--- src/rtl/deferred_check_pkg.sv ---
// Shared types for the deferred check array: per-channel FSM states and streak width.
package deferred_check_pkg;

  typedef enum logic [1:0] {
    StOk,
    StSuspect,
    StError
  } ch_state_e;

  localparam int unsigned StreakW = 8;

endpackage

--- src/rtl/deferred_check_ch.sv ---
// One check channel: registered match/fail, saturating counters and the OK/SUSPECT/ERROR tracker.
module deferred_check_ch
  import deferred_check_pkg::*;
#(
  parameter int unsigned CNT_W       = 8,
  parameter int unsigned FAIL_THRESH = 3
) (
  input  logic             clk,
  input  logic             rst_n,
  input  logic             en,
  input  logic             signal_in,
  input  logic             expect_hi,
  input  logic             clr,
  output logic             match,
  output logic             fail,
  output logic [CNT_W-1:0] pass_cnt,
  output logic [CNT_W-1:0] fail_cnt,
  output logic             err
);

  localparam logic [CNT_W-1:0]   CntMax = '1;
  localparam logic [StreakW-1:0] Thresh = StreakW'(FAIL_THRESH);
  localparam logic [StreakW-1:0] One    = StreakW'(1);

  logic pass_chk, fail_chk;
  assign pass_chk = en & (signal_in == expect_hi);
  assign fail_chk = en & (signal_in != expect_hi);

  ch_state_e          state_q, state_d;
  logic [StreakW-1:0] streak_q, streak_d, streak_inc;
  logic [CNT_W-1:0]   pass_cnt_q, pass_cnt_d, fail_cnt_q, fail_cnt_d;
  logic               match_q, fail_q;

  assign streak_inc = streak_q + One;

  // State register
  always_ff @(posedge clk or negedge rst_n) begin
    if (!rst_n) begin
      state_q  <= StOk;
      streak_q <= '0;
    end else begin
      state_q  <= state_d;
      streak_q <= streak_d;
    end
  end

  // Next state; clr wins over any check on the same edge
  always_comb begin
    state_d  = state_q;
    streak_d = streak_q;
    if (clr) begin
      state_d  = StOk;
      streak_d = '0;
    end else begin
      unique case (state_q)
        StOk: begin
          if (fail_chk) begin
            streak_d = One;
            state_d  = (Thresh > One) ? StSuspect : StError;
          end
        end
        StSuspect: begin
          if (fail_chk) begin
            streak_d = streak_inc;
            if (streak_inc >= Thresh) state_d = StError;
          end else if (pass_chk) begin
            streak_d = '0;
            state_d  = StOk;
          end
        end
        StError: begin
          state_d = StError;
        end
        default: begin
          state_d  = StOk;
          streak_d = '0;
        end
      endcase
    end
  end

  // FSM outputs
  always_comb begin
    err = (state_q == StError);
  end

  always_comb begin
    pass_cnt_d = pass_cnt_q;
    fail_cnt_d = fail_cnt_q;
    if (clr) begin
      pass_cnt_d = '0;
      fail_cnt_d = '0;
    end else begin
      if (pass_chk && (pass_cnt_q != CntMax)) pass_cnt_d = pass_cnt_q + 1'b1;
      if (fail_chk && (fail_cnt_q != CntMax)) fail_cnt_d = fail_cnt_q + 1'b1;
    end
  end

  // Check results are reported even on a clr edge
  always_ff @(posedge clk or negedge rst_n) begin
    if (!rst_n) begin
      pass_cnt_q <= '0;
      fail_cnt_q <= '0;
      match_q    <= 1'b0;
      fail_q     <= 1'b0;
    end else begin
      pass_cnt_q <= pass_cnt_d;
      fail_cnt_q <= fail_cnt_d;
      match_q    <= pass_chk;
      fail_q     <= fail_chk;
    end
  end

  assign match    = match_q;
  assign fail     = fail_q;
  assign pass_cnt = pass_cnt_q;
  assign fail_cnt = fail_cnt_q;

endmodule

--- src/rtl/deferred_check_array.sv ---
// Array of independent deferred check channels with a combined error interrupt.
module deferred_check_array
  import deferred_check_pkg::*;
#(
  parameter int unsigned N_CH        = 4,
  parameter int unsigned CNT_W       = 8,
  parameter int unsigned FAIL_THRESH = 3
) (
  input  logic                  clk,
  input  logic                  rst_n,
  input  logic [N_CH-1:0]       en,
  input  logic [N_CH-1:0]       signal_in,
  input  logic [N_CH-1:0]       expect_hi,
  input  logic                  clr,
  output logic [N_CH-1:0]       match,
  output logic [N_CH-1:0]       fail,
  output logic [N_CH*CNT_W-1:0] pass_cnt,
  output logic [N_CH*CNT_W-1:0] fail_cnt,
  output logic [N_CH-1:0]       err,
  output logic                  irq
);

  for (genvar i = 0; i < N_CH; i++) begin : g_ch
    deferred_check_ch #(
      .CNT_W      (CNT_W),
      .FAIL_THRESH(FAIL_THRESH)
    ) u_ch (
      .clk      (clk),
      .rst_n    (rst_n),
      .en       (en[i]),
      .signal_in(signal_in[i]),
      .expect_hi(expect_hi[i]),
      .clr      (clr),
      .match    (match[i]),
      .fail     (fail[i]),
      .pass_cnt (pass_cnt[i*CNT_W +: CNT_W]),
      .fail_cnt (fail_cnt[i*CNT_W +: CNT_W]),
      .err      (err[i])
    );
  end

  assign irq = |err;

endmodule

--- config.mk ---
export PLATFORM = ihp-sg13g2
export DESIGN_NAME = deferred_check_array
export DESIGN_NICKNAME = d
export VERILOG_FILES = /design/src/rtl/deferred_check_pkg.sv /design/src/rtl/deferred_check_ch.sv /design/src/rtl/deferred_check_array.sv
export SDC_FILE = /design/constraint.sdc
export NUM_CORES = 1
export LEC_CHECK = 0
export BUFFER_PORTS_ARGS = -buffer_cell sg13g2_buf_2
export CORE_MARGIN = 20
export CORE_UTILIZATION = 35
export DETAILED_ROUTE_END_ITERATION = 12
export SLEW_MARGIN = 40
export SYNTH_ARGS = -nofsm -noshare
export SYNTH_HDL_FRONTEND = slang
export SYNTH_SLANG_ARGS = --single-unit
--- constraint.sdc ---
create_clock -name clk -period 1.15 [get_ports clk]
set_input_delay 0.0575 -clock clk [delete_from_list [all_inputs] [get_ports clk]]
set_output_delay 0.0575 -clock clk [all_outputs]
set_load 0.005 [all_outputs]
--- ihp-sg13g2_excerpts/config.mk ---
# Some lines of ihp-sg13g2/config.mk
# A value set with ?= is a default, which the design's own settings replace.
export DONT_USE_CELLS += \
sg13g2_lgcp_1 \
sg13g2_sighold \
sg13g2_slgcp_1 \
sg13g2_dfrbp_2
export IO_PLACER_V ?= Metal2
export IO_PLACER_H ?= Metal3
export MIN_ROUTING_LAYER    ?= Metal2
export MAX_ROUTING_LAYER    ?= Metal5
--- ihp-sg13g2_excerpts/tech.lef ---
# Some lines of ihp-sg13g2/lef/sg13g2_tech.lef
LAYER Metal1
  TYPE ROUTING ;
  DIRECTION HORIZONTAL ;
  PITCH 0.42 ;
  WIDTH 0.16 ;
END Metal1
LAYER Metal2
  TYPE ROUTING ;
  DIRECTION VERTICAL ;
  PITCH 0.48 ;
  WIDTH 0.20 ;
END Metal2
LAYER Metal3
  TYPE ROUTING ;
  DIRECTION HORIZONTAL ;
  PITCH 0.42 ;
  WIDTH 0.20 ;
END Metal3
LAYER Metal4
  TYPE ROUTING ;
  DIRECTION VERTICAL ;
  PITCH 0.48 ;
  WIDTH 0.20 ;
END Metal4
LAYER Metal5
  TYPE ROUTING ;
  DIRECTION HORIZONTAL ;
  PITCH 0.42 ;
  WIDTH 0.20 ;
END Metal5
# Some lines of ihp-sg13g2/lef/sg13g2_stdcell.lef
SITE CoreSite
  CLASS CORE ;
  SIZE 0.48 BY 3.78 ;
END CoreSite
--- ihp-sg13g2_excerpts/setRC.tcl ---
# Some lines of ihp-sg13g2/setRC.tcl
# Resistance in kohm and capacitance in pF, per um of wire. Final timing uses extracted values instead.
set_layer_rc -layer Metal2 -resistance 2.53519E-03 -capacitance 1.69121E-04
set_layer_rc -layer Metal3 -resistance 1.54329E-03 -capacitance 1.82832E-04
set_layer_rc -layer Metal4 -resistance 6.31424E-04 -capacitance 1.66454E-04
set_layer_rc -layer Metal5 -resistance 6.84051E-04 -capacitance 8.57431E-05
set_wire_rc -signal -resistance 2.07259E-03 -capacitance 1.73072E-04
set_wire_rc -clock -resistance 2.48603E-03 -capacitance 1.44812E-04
--- ihp-sg13g2_excerpts/cells.lib ---
/* Parts of the Liberty data used for synthesis and timing (excerpt, values as in the source).
   Cells: for some kinds of gate, the type with the most instances after synthesis of the first run.
   Some cells of the worst setup path after synthesis of the first run are included. Delay tables
   are given for some arcs of that path, cut to the rows and columns near its slews and loads. Where
   several tables fit an arc's edges, the slowest sets its delay; tables that set no delay on this
   path are left out. Everything else is left out. */
/* ihp-sg13g2/lib/sg13g2_stdcell_typ_1p20V_25C.lib */
library (sg13g2_stdcell_typ_1p20V_25C) {
  delay_model : table_lookup;
  capacitive_load_unit (1,pf);
  leakage_power_unit : "1pW";
  time_unit : "1ns";
  voltage_unit : "1V";
  input_threshold_pct_fall : 50;
  input_threshold_pct_rise : 50;
  nom_temperature : 25;
  nom_voltage : 1.2;
  output_threshold_pct_fall : 50;
  output_threshold_pct_rise : 50;
  slew_lower_threshold_pct_fall : 20;
  slew_lower_threshold_pct_rise : 20;
  slew_upper_threshold_pct_fall : 80;
  slew_upper_threshold_pct_rise : 80;
  operating_conditions (sg13g2_stdcell_typ_1p20V_25C) {
    process : 1;
    temperature : 25;
    voltage : 1.2;
  }
  lu_table_template (TIMING_DELAY_7x7ds1) {
    variable_1 : input_net_transition;
    variable_2 : total_output_net_capacitance;
  }
  cell (sg13g2_a21o_1) {
    area : 12.7008;
    pin (X) {
      direction : "output";
      function : "((A1*A2)+B1)";
      timing () {
        related_pin : "A2";
        timing_sense : positive_unate;
        timing_type : combinational;
        when : "!B1";
        cell_fall (TIMING_DELAY_7x7ds1) {
          index_1 ("0.0186, 0.0966");
          index_2 ("0.001, 0.0234");
          values ( \
            "0.100553, 0.165033", \
            "0.131804, 0.196942" \
          );
        }
      }
    }
    pin (A1) {
      direction : "input";
      capacitance : 0.00271758;
    }
    pin (A2) {
      direction : "input";
      capacitance : 0.00280734;
    }
    pin (B1) {
      direction : "input";
      capacitance : 0.00263163;
    }
  }
  cell (sg13g2_a21oi_1) {
    area : 9.072;
    cell_leakage_power : 114.477;
    pin (Y) {
      direction : "output";
      function : "!((A1*A2)+B1)";
    }
    pin (A1) {
      direction : "input";
      capacitance : 0.00301392;
    }
    pin (A2) {
      direction : "input";
      capacitance : 0.00304949;
    }
    pin (B1) {
      direction : "input";
      capacitance : 0.00287829;
    }
  }
  cell (sg13g2_and4_1) {
    area : 14.5152;
    pin (X) {
      direction : "output";
      function : "(A*B*C*D)";
      timing () {
        related_pin : "B";
        timing_sense : positive_unate;
        timing_type : combinational;
        cell_rise (TIMING_DELAY_7x7ds1) {
          index_1 ("0.0966, 0.174");
          index_2 ("0.001, 0.0234, 0.039");
          values ( \
            "0.157046, 0.240545, 0.285983", \
            "0.18056, 0.26552, 0.311143" \
          );
        }
      }
    }
    pin (A) {
      direction : "input";
      capacitance : 0.00236977;
    }
    pin (B) {
      direction : "input";
      capacitance : 0.00249579;
    }
    pin (C) {
      direction : "input";
      capacitance : 0.00249119;
    }
    pin (D) {
      direction : "input";
      capacitance : 0.00249915;
    }
  }
  cell (sg13g2_buf_1) {
    area : 7.2576;
    cell_leakage_power : 110.317;
    pin (X) {
      direction : "output";
      function : "A";
      timing () {
        related_pin : "A";
        timing_sense : positive_unate;
        timing_type : combinational;
        cell_rise (TIMING_DELAY_7x7ds1) {
          index_1 ("0.0186, 0.0966");
          index_2 ("0.001, 0.0234");
          values ( \
            "0.0497009, 0.115315", \
            "0.0829743, 0.149228" \
          );
        }
      }
    }
    pin (A) {
      direction : "input";
      capacitance : 0.00226339;
    }
  }
  cell (sg13g2_dfrbpq_1) {
    area : 48.9888;
    cell_leakage_power : 510.516;
    pin (Q) {
      direction : "output";
      function : "IQ";
      timing () {
        related_pin : "CLK";
        timing_sense : non_unate;
        timing_type : rising_edge;
        cell_rise (TIMING_DELAY_7x7ds1) {
          index_1 ("0.0186, 0.0966");
          index_2 ("0.001, 0.0234");
          values ( \
            "0.156312, 0.221556", \
            "0.193883, 0.259702" \
          );
        }
      }
    }
    pin (CLK) {
      direction : "input";
      capacitance : 0.00276968;
    }
    pin (D) {
      direction : "input";
      capacitance : 0.00141962;
    }
    pin (RESET_B) {
      direction : "input";
      capacitance : 0.00508666;
    }
    ff (IQ,IQN) {
      clear : "RESET_B'";
      clocked_on : "CLK";
      next_state : "D";
    }
  }
  cell (sg13g2_inv_1) {
    area : 5.4432;
    cell_leakage_power : 63.0032;
    pin (Y) {
      direction : "output";
      function : "!(A)";
    }
    pin (A) {
      direction : "input";
      capacitance : 0.00286745;
    }
  }
  cell (sg13g2_o21ai_1) {
    area : 9.072;
    cell_leakage_power : 126.64;
    pin (Y) {
      direction : "output";
      function : "!((A1+A2)*B1)";
    }
    pin (A1) {
      direction : "input";
      capacitance : 0.00337155;
    }
    pin (A2) {
      direction : "input";
      capacitance : 0.0033406;
    }
    pin (B1) {
      direction : "input";
      capacitance : 0.00320963;
    }
  }
}
; The excerpt's cells in the synthesized netlist of the first run
[synth_cells_by_type]
columns = cell, count, total_area_um2
row1 = dfrbpq_1, 112, 5486.7
row2 = a21oi_1, 64, 580.6
row3 = inv_1, 61, 332.0
row4 = o21ai_1, 58, 526.2
row5 = buf_1, 50, 362.9
row6 = and4_1, 10, 145.2
row7 = a21o_1, 5, 63.5
row8 = types not in the excerpt (23), 335, 3365.1
row9 = total, 695, 10862.2

; Slew, load and delay along the worst setup path after synthesis of the first run
; OpenSTA, ideal clock, no wires.
[synth_launch]
path_type = flip-flop to flip-flop
launch_clock_arrival_ns = 0.0000
[synth_path_arcs]
columns = cell, arc, edge_in_out, in_slew_ns, load_cap_pF, arc_delay_ns, t_out_ns
row1 = dfrbpq_1, CLK->Q, rise->rise, 0.0000, 0.0023, 0.1511, 0.1511
row2 = buf_1, A->X, rise->rise, 0.0221, 0.0228, 0.1151, 0.2662
row3 = and4_1, B->X, rise->rise, 0.1013, 0.0023, 0.1633, 0.4296
row4 = buf_1, A->X, rise->rise, 0.0370, 0.0215, 0.1178, 0.5474
row5 = nand4_1, D->Y, rise->fall, 0.0964, 0.0028, 0.1230, 0.6704
row6 = a21o_1, A2->X, fall->fall, 0.0816, 0.0028, 0.1309, 0.8013
row7 = a21o_1, A2->X, fall->fall, 0.0276, 0.0014, 0.1054, 0.9067
[synth_path_end]
arrival_ns = 0.9067
t_required_ns = 1.0311
path_slack_ns = 0.1244

==> impl_metrics.ini, run 1 <==
[status]
status = complete, but fails checks
violations = fanout limit

[power_and_ir_drop]
power-per-cell-area_nw_per_um2 = 715
p_int_w = 0.00765
clkPwrFrac_pct = 34.7
pwr-share-comb_pct = 5.4
p_leak_nw = 1140
p_seq_share_pct = 59.9
p_sw_w = 0.00142
ir_drop_mv = 5.43
p_sw_share_pct = 15.6

[timing]
period_share_pct = 92.0
drv_fanout = 1
slew_headroom_pct = 89.4
period_needed_ns = 1.06
setup_viol = 0
tns_ns = 0
fmax_mhz = 945
finalHoldViolCount = 0
rsz0062_at_grt = false
drv_slew = 0
finalClockSkew_ns = 0.00290
worst_pin_slew_ns = 0.265

[logic_synthesis]
synthCells = 695
synth_cell_types = 30
yosysTopAreaCell = dfrbpq_1
yosysMostFrequentCell = dfrbpq_1
synth_area_leaders = dfrbpq_1, a21oi_1, o21ai_1
synthFlopType = dfrbpq_1
ys_seq_elements = 112
syn_area_sq_um = 10900
ys_seq_area_share_pct = 50.5
synthesis.nets = 710
yosys-top-cells-count = dfrbpq_1, a21oi_1, inv_1, o21ai_1, buf_1
synth.top_cell.area_share_pct = 50.5
yosys_warnings = 1
avgSynthCellArea_sq_um = 15.6

[critical_path]
path_class = reg2out
critPathLaunchType = flop
worst-path-stages = 4
path_buf_inv = 2
max_stage_delay_ns = 0.22
critPathTopFamily = simple AND/OR/NAND/NOR gates
ff2ff_path_depth = 5
worstPathArrival_ns = 1.00
cp.required_ns = 1.09
cp-end-kind = output pin
worstPathCellList = buf_1 -> nor2b_1 -> or4_1 -> buf_2
r2r_start = g_ch[2].u_ch.state_q[1]
cp_max_fo = 5
cp-startpoint = g_ch[3].u_ch.state_q[0]
slowest_stage = or4_1

[detailed_routing]
drtPass1Iterations = 4
post_drt_wl_per_cell_um = 25.7
routed_wl_um = 21300
drt-vias-per-instance = 6.18
drt_iter0_markers = 197
vias = 5122
remaining_drc_errors = 0
drtAntennaViolNets = 0

[floorplan]
dieWidth_um = 216
dieArea_sq_um = 46700
fp.coreArea_sq_um = 29900
die_h_um = 216
ios = 92
rows = 45
start_util_pct = 36.4
tap-cell-count = 0

[placement]
gp_congestion = 0.521
dp_hpwl_um = 16600
port_buffers = 91

[final_layout]
diodes = 0
finalNetCount = 846
drive_above_1_share_pct = 15.3
multi_input_area_sq_um = 4610
fin_util_pct = 42.4
area_delta_synth_final_pct = 16.8
fill_cells = 1834
regArea_sq_um = 5490

[grt]
grt_max_degree = 17
overflow = 0
antenna_found_initial = 0
grt_first_pass_wirelength_um = 33800
grt_usage_pct = 6.11
grt_pass1_vias = 5187

[clock_network]
cts_max_level = 4
cts_root_buffer = buf_8
cts_buffer_depth = 2
numCtsBuffers = 17
cts_tree = done
clk_pin_slew_worst_paths_ns = 0.03
clk_latency_ns = 0.30
numClockSinks = 112

[job]
cap_viol_max_count = 0

[min_path]
hold_path.class = in2async
[layout by cell type (no fill, tap or decap), types with 4 or more instances in the layout]
cell type,n
dfrbpq_1,112
buf_2,99
buf_1,71
a21oi_1,64
inv_1,61
o21ai_1,58
nand3_1,46
nor2_1,43
nand2_1,33
nand4_1,31
nor3_1,29
nor2b_1,23
nor4_1,22
and2_1,19
a22oi_1,17
buf_16,16
xnor2_1,11
mux2_1,11
and4_1,10
or2_1,7
a221oi_1,6
or4_1,5
a21o_1,5
and3_1,5
xor2_1,4
nand2b_1,4
[final cells by class]
type	count	share of cell area [%]
Timing Repair Buffer	175	11.9
Sequential cell	112	43.3
Multi-Input combinational cell	464	36.3
Inverter	61	2.62
Clock buffer	17	5.91
[cells by family (layout without fill, tap and decap cells)]
logic type,Yosys count,in the layout,synth area share [%]
simple gates,288,288,25.2
xor+xnor,15,15,2.00
buf+inv,119,253,7.20
compound gates,150,150,13.3
mux,11,11,1.84
flops,112,112,50.5
[routing by layer]
metal | part of all wire [%] | vias to the layer above | wire, um | GRT usage, %
Metal1 | - | 2788 | - | -
Metal2 | 54 | 2287 | 11400 | 14.8
Metal3 | 45 | 47 | 9660 | 10.1
Metal4 | 1.0 | 0 | 220 | 0
Metal5 | 0 | - | 0 | 0
[power by group through the flow]
stage,combinational (W),clock [W],sequential [W]
after floorplan,0.000272,0,0.00547
after global placement,0.000489,0,0.00548
after detailed placement,0.000495,0,0.00548
after CTS,0.000499,0.00322,0.00543
after global routing,0.000549,0.00336,0.00544
final,0.000491,0.00315,0.00543
[through the flow]
step	setup WS (ns)	hold WS (ns)	total power (W)	cell area (sq um)	instances
2_1_floorplan	0.124	0.155	0.00574	10900	695
3_3_place_gp	0.0945	0.282	0.00597	11900	810
3_5_place_dp	0.0921	0.280	0.00598	11900	810
4_1_cts	0.0145	0.0132	0.00915	12700	828
5_1_grt	0.00333	0.0135	0.00935	12700	829
6_report	0.0923	0.0286	0.00907	12700	829
[worst paths after layout]
check | endpoint | slack, ns
min in group clk | g_ch[3].u_ch.match | 0.06
worst max-delay path | irq | 0.09
worst max register to register | g_ch[2].u_ch.streak_q[6] | 0.12
worst min-delay path | g_ch[1].u_ch.fail_cnt[3] | 0.03
worst min register to register | g_ch[3].u_ch.pass_cnt[7] | 0.30
max in group asynchronous | g_ch[2].u_ch.pass_cnt[6] | 0.73
[flip-flops by register name (all words and copies together), names as in the netlist]
name / count
g_ch.u_ch.fail_cnt: 32
g_ch.u_ch.pass_cnt: 32
g_ch.u_ch.streak_q: 32
g_ch.u_ch.state_q: 8
g_ch.u_ch.fail: 4
g_ch.u_ch.match: 4
[timing repair]
action                                  CTS  global route
hold buffers                              1             0
hold endpoints to repair                  1             0
setup buffers                             0             1
gates resized for setup                   0             3
endpoints found under the setup margin    0             2
No activity file was read; power rests on OpenSTA's default activity.
==> inputs of run 2 (changes only) <==
Settings changed: ABC_AREA set to 1.
==> impl_metrics.ini, run 2 <==
[status]
status = complete, but fails checks
violations = fanout limit, setup timing

[clock_network]
cts_buffer_depth = 2
cts_root_buffer = buf_8
clk_latency_ns = 0.30
cts_tree = done
cts_max_level = 4
numClockSinks = 112
clk_pin_slew_worst_paths_ns = 0.03
numCtsBuffers = 17

[min_path]
hold_path.class = in2reg

[timing]
drv_slew = 0
setup_viol = 1
slew_headroom_pct = 88.0
finalHoldViolCount = 0
finalClockSkew_ns = 0.00306
rsz0062_at_grt = true
fmax_mhz = 865
fin_hold_ws_ns = 0.0468
drv_fanout = 1
period_share_pct = 100
period_needed_ns = 1.16
setup_slack_ns = -0.00558
worst_pin_slew_ns = 0.301

[critical_path]
path_class = reg2reg
cp.required_ns = 1.33
worstPathCellList = nand2_2 -> inv_2 -> nand2_2 -> nor2_2 -> nand2_2 -> nor2b_2 -> nand2_2 -> o21ai_1 -> buf_2 -> buf_1 -> o21ai_1 -> nor2_1
cp_max_fo = 6
cp_common_cell = nand2_2
path_buf_inv = 3
critPathTopFamily = simple AND/OR/NAND/NOR gates
critPathLaunchType = flop
worstPathArrival_ns = 1.33
max_stage_delay_ns = 0.19
cp-end-kind = flop
slowest_stage = dfrbpq_2

[floorplan]
fp.coreArea_sq_um = 28500
dieArea_sq_um = 44900
ios = 92
dieWidth_um = 212
rows = 44
die_h_um = 212
start_util_pct = 36.2
tap-cell-count = 0

[power_and_ir_drop]
p_sw_w = 0.00176
p_int_w = 0.00808
pwr-share-comb_pct = 10.4
p_seq_share_pct = 57.7
p_sw_share_pct = 17.9
p_leak_nw = 1020
ir_drop_mv = 9.43
clkPwrFrac_pct = 31.9
power-per-cell-area_nw_per_um2 = 737

[final_layout]
finalNetCount = 955
final_area_sq_um = 13400
mostFrequentLayoutCell = buf_1
final_cell_mix = buf_1, dfrbpq_1, buf_2, nand2_1, inv_1
area_delta_synth_final_pct = 29.3
fin_util_pct = 46.9
diodes = 0
drive_above_1_share_pct = 27.5
stdcell_count = 938
fill_cells = 1725

[logic_synthesis]
synthesis.nets = 708
ys_seq_area_share_pct = 53.1
yosysTopAreaCell = dfrbpq_1
synthFlopType = dfrbpq_1
synthCells = 693
yosysMostFrequentCell = dfrbpq_1
ys_seq_elements = 112
avgSynthCellArea_sq_um = 14.9
syn_area_sq_um = 10300
yosys_warnings = 1
synth.top_cell.area_share_pct = 53.1
synth_cell_types = 31
yosys-top-cells-count = dfrbpq_1, nand2_1, nor2_1, inv_1, o21ai_1
synth_area_leaders = dfrbpq_1, nand2_1, nor2_1

[grt]
grt_max_degree = 17
grt_first_pass_wirelength_um = 31900
overflow = 0
antenna_found_initial = 0
grt_pass1_vias = 5183
use_metal2_pct = 14.0
metal4_usage_pct = 0.0493
grt_usage_pct = 6.07
grt.busiest_layer = Metal2
metal3_usage_pct = 10.5

[placement]
dp_hpwl_um = 15500
gp_congestion = 0.519
post-place-cells = 864
port_buffers = 91
placed_area_sq_um = 11800

[detailed_routing]
drtPass1Iterations = 4
remaining_drc_errors = 0
drtAntennaViolNets = 0
drt_iter0_markers = 179
drt-vias-per-instance = 5.43
vias = 5090
routed_wl_um = 20900
post_drt_wl_per_cell_um = 22.3

[job]
cap_viol_max_count = 0
[run 2: cell count changes after synthesis, sizes merged, moves of 22 or more]
cell	delta
nand4	-22
nor2	+62
inv	+38
nor4	-24
nand2	+83
buf	-34
[run 2: what timing repair did]
action | in CTS | in global routing
setup buffers | 25 | 33
hold buffers | 4 | 0
pin swaps | 6 | 53
setup endpoints to repair | 4 | 61
gates resized for setup | 5 | 91
endpoints found under the hold margin | 4 | 0
[run 2: cell type report]
type	count	area [sq um]	area share, %
multi-input combinational	458	4370	32.7
timing repair buffer	252	2130	15.9
sequential	112	5510	41.2
inverter	99	597	4.47
clock buffer	17	749	5.61
[run 2: tightest hold or removal path: stages]
cell	delay, ns
buf_2	0.06
inv_1	0.06
nor2_1	0.06
buf_1	0.07
[run 2: path summary, 6_finish.rpt]
| check | startpoint | end | slack [ns] | depth (start not counted) |
|---|---|---|---|---|
| worst max-delay path | g_ch[0].u_ch.pass_cnt[0] | g_ch[0].u_ch.pass_cnt[2] | -0.006 | 12 |
| worst min-delay path | en[3] | g_ch[3].u_ch.match | 0.05 | 4 |
| worst max register to register | g_ch[0].u_ch.pass_cnt[0] | g_ch[0].u_ch.pass_cnt[2] | -0.006 | 12 |
| worst min register to register | g_ch[0].u_ch.fail_cnt[3] | g_ch[0].u_ch.fail_cnt[3] | 0.31 | 2 |
| max in group asynchronous | rst_n | g_ch[0].u_ch.streak_q[6] | 0.38 | 4 |
| min in group asynchronous | rst_n | g_ch[0].u_ch.pass_cnt[6] | 0.36 | 2 |
[run 2: logic make-up after synthesis]
| family | count (synthesis) | synth area share, % |
|---|---|---|
| and+or+nand+nor | 330 | 26.4 |
| buffers and inverters | 123 | 7.89 |
| DFF | 112 | 53.1 |
| AOI/OAI and AO/OA | 111 | 10.2 |
| xor gates and xnor gates | 17 | 2.39 |
[run 2: per-stage QoR]
stage	worst slack, ns	power, W	TNS [ns]
after floorplan	0.00275	0.00624	0
after global placement	0.00776	0.00665	0
after detailed placement	-0.0155	0.00667	-0.0155
after CTS	0.00241	0.00984	0
after global routing	-0.0933	0.0102	-2.20
final	-0.00558	0.00984	-0.00558
[run 2: routing by layer]
| metal | wire (um) | up-vias |
|---|---|---|
| Metal1 | - | 2801 |
| Metal3 | 9430 | 77 |
| Metal4 | 364 | 0 |
| Metal2 | 11100 | 2212 |
| Metal5 | 0 | - |
[run 2: power groups by stage]
stage          Clock [W]  Combinational [W]  Sequential (W)
6_report         0.00314            0.00102         0.00568
5_1_grt          0.00335            0.00116         0.00569
4_1_cts          0.00321           0.000970         0.00566
3_5_place_dp           0           0.000950         0.00572
3_3_place_gp           0           0.000940         0.00571
2_1_floorplan          0           0.000509         0.00573
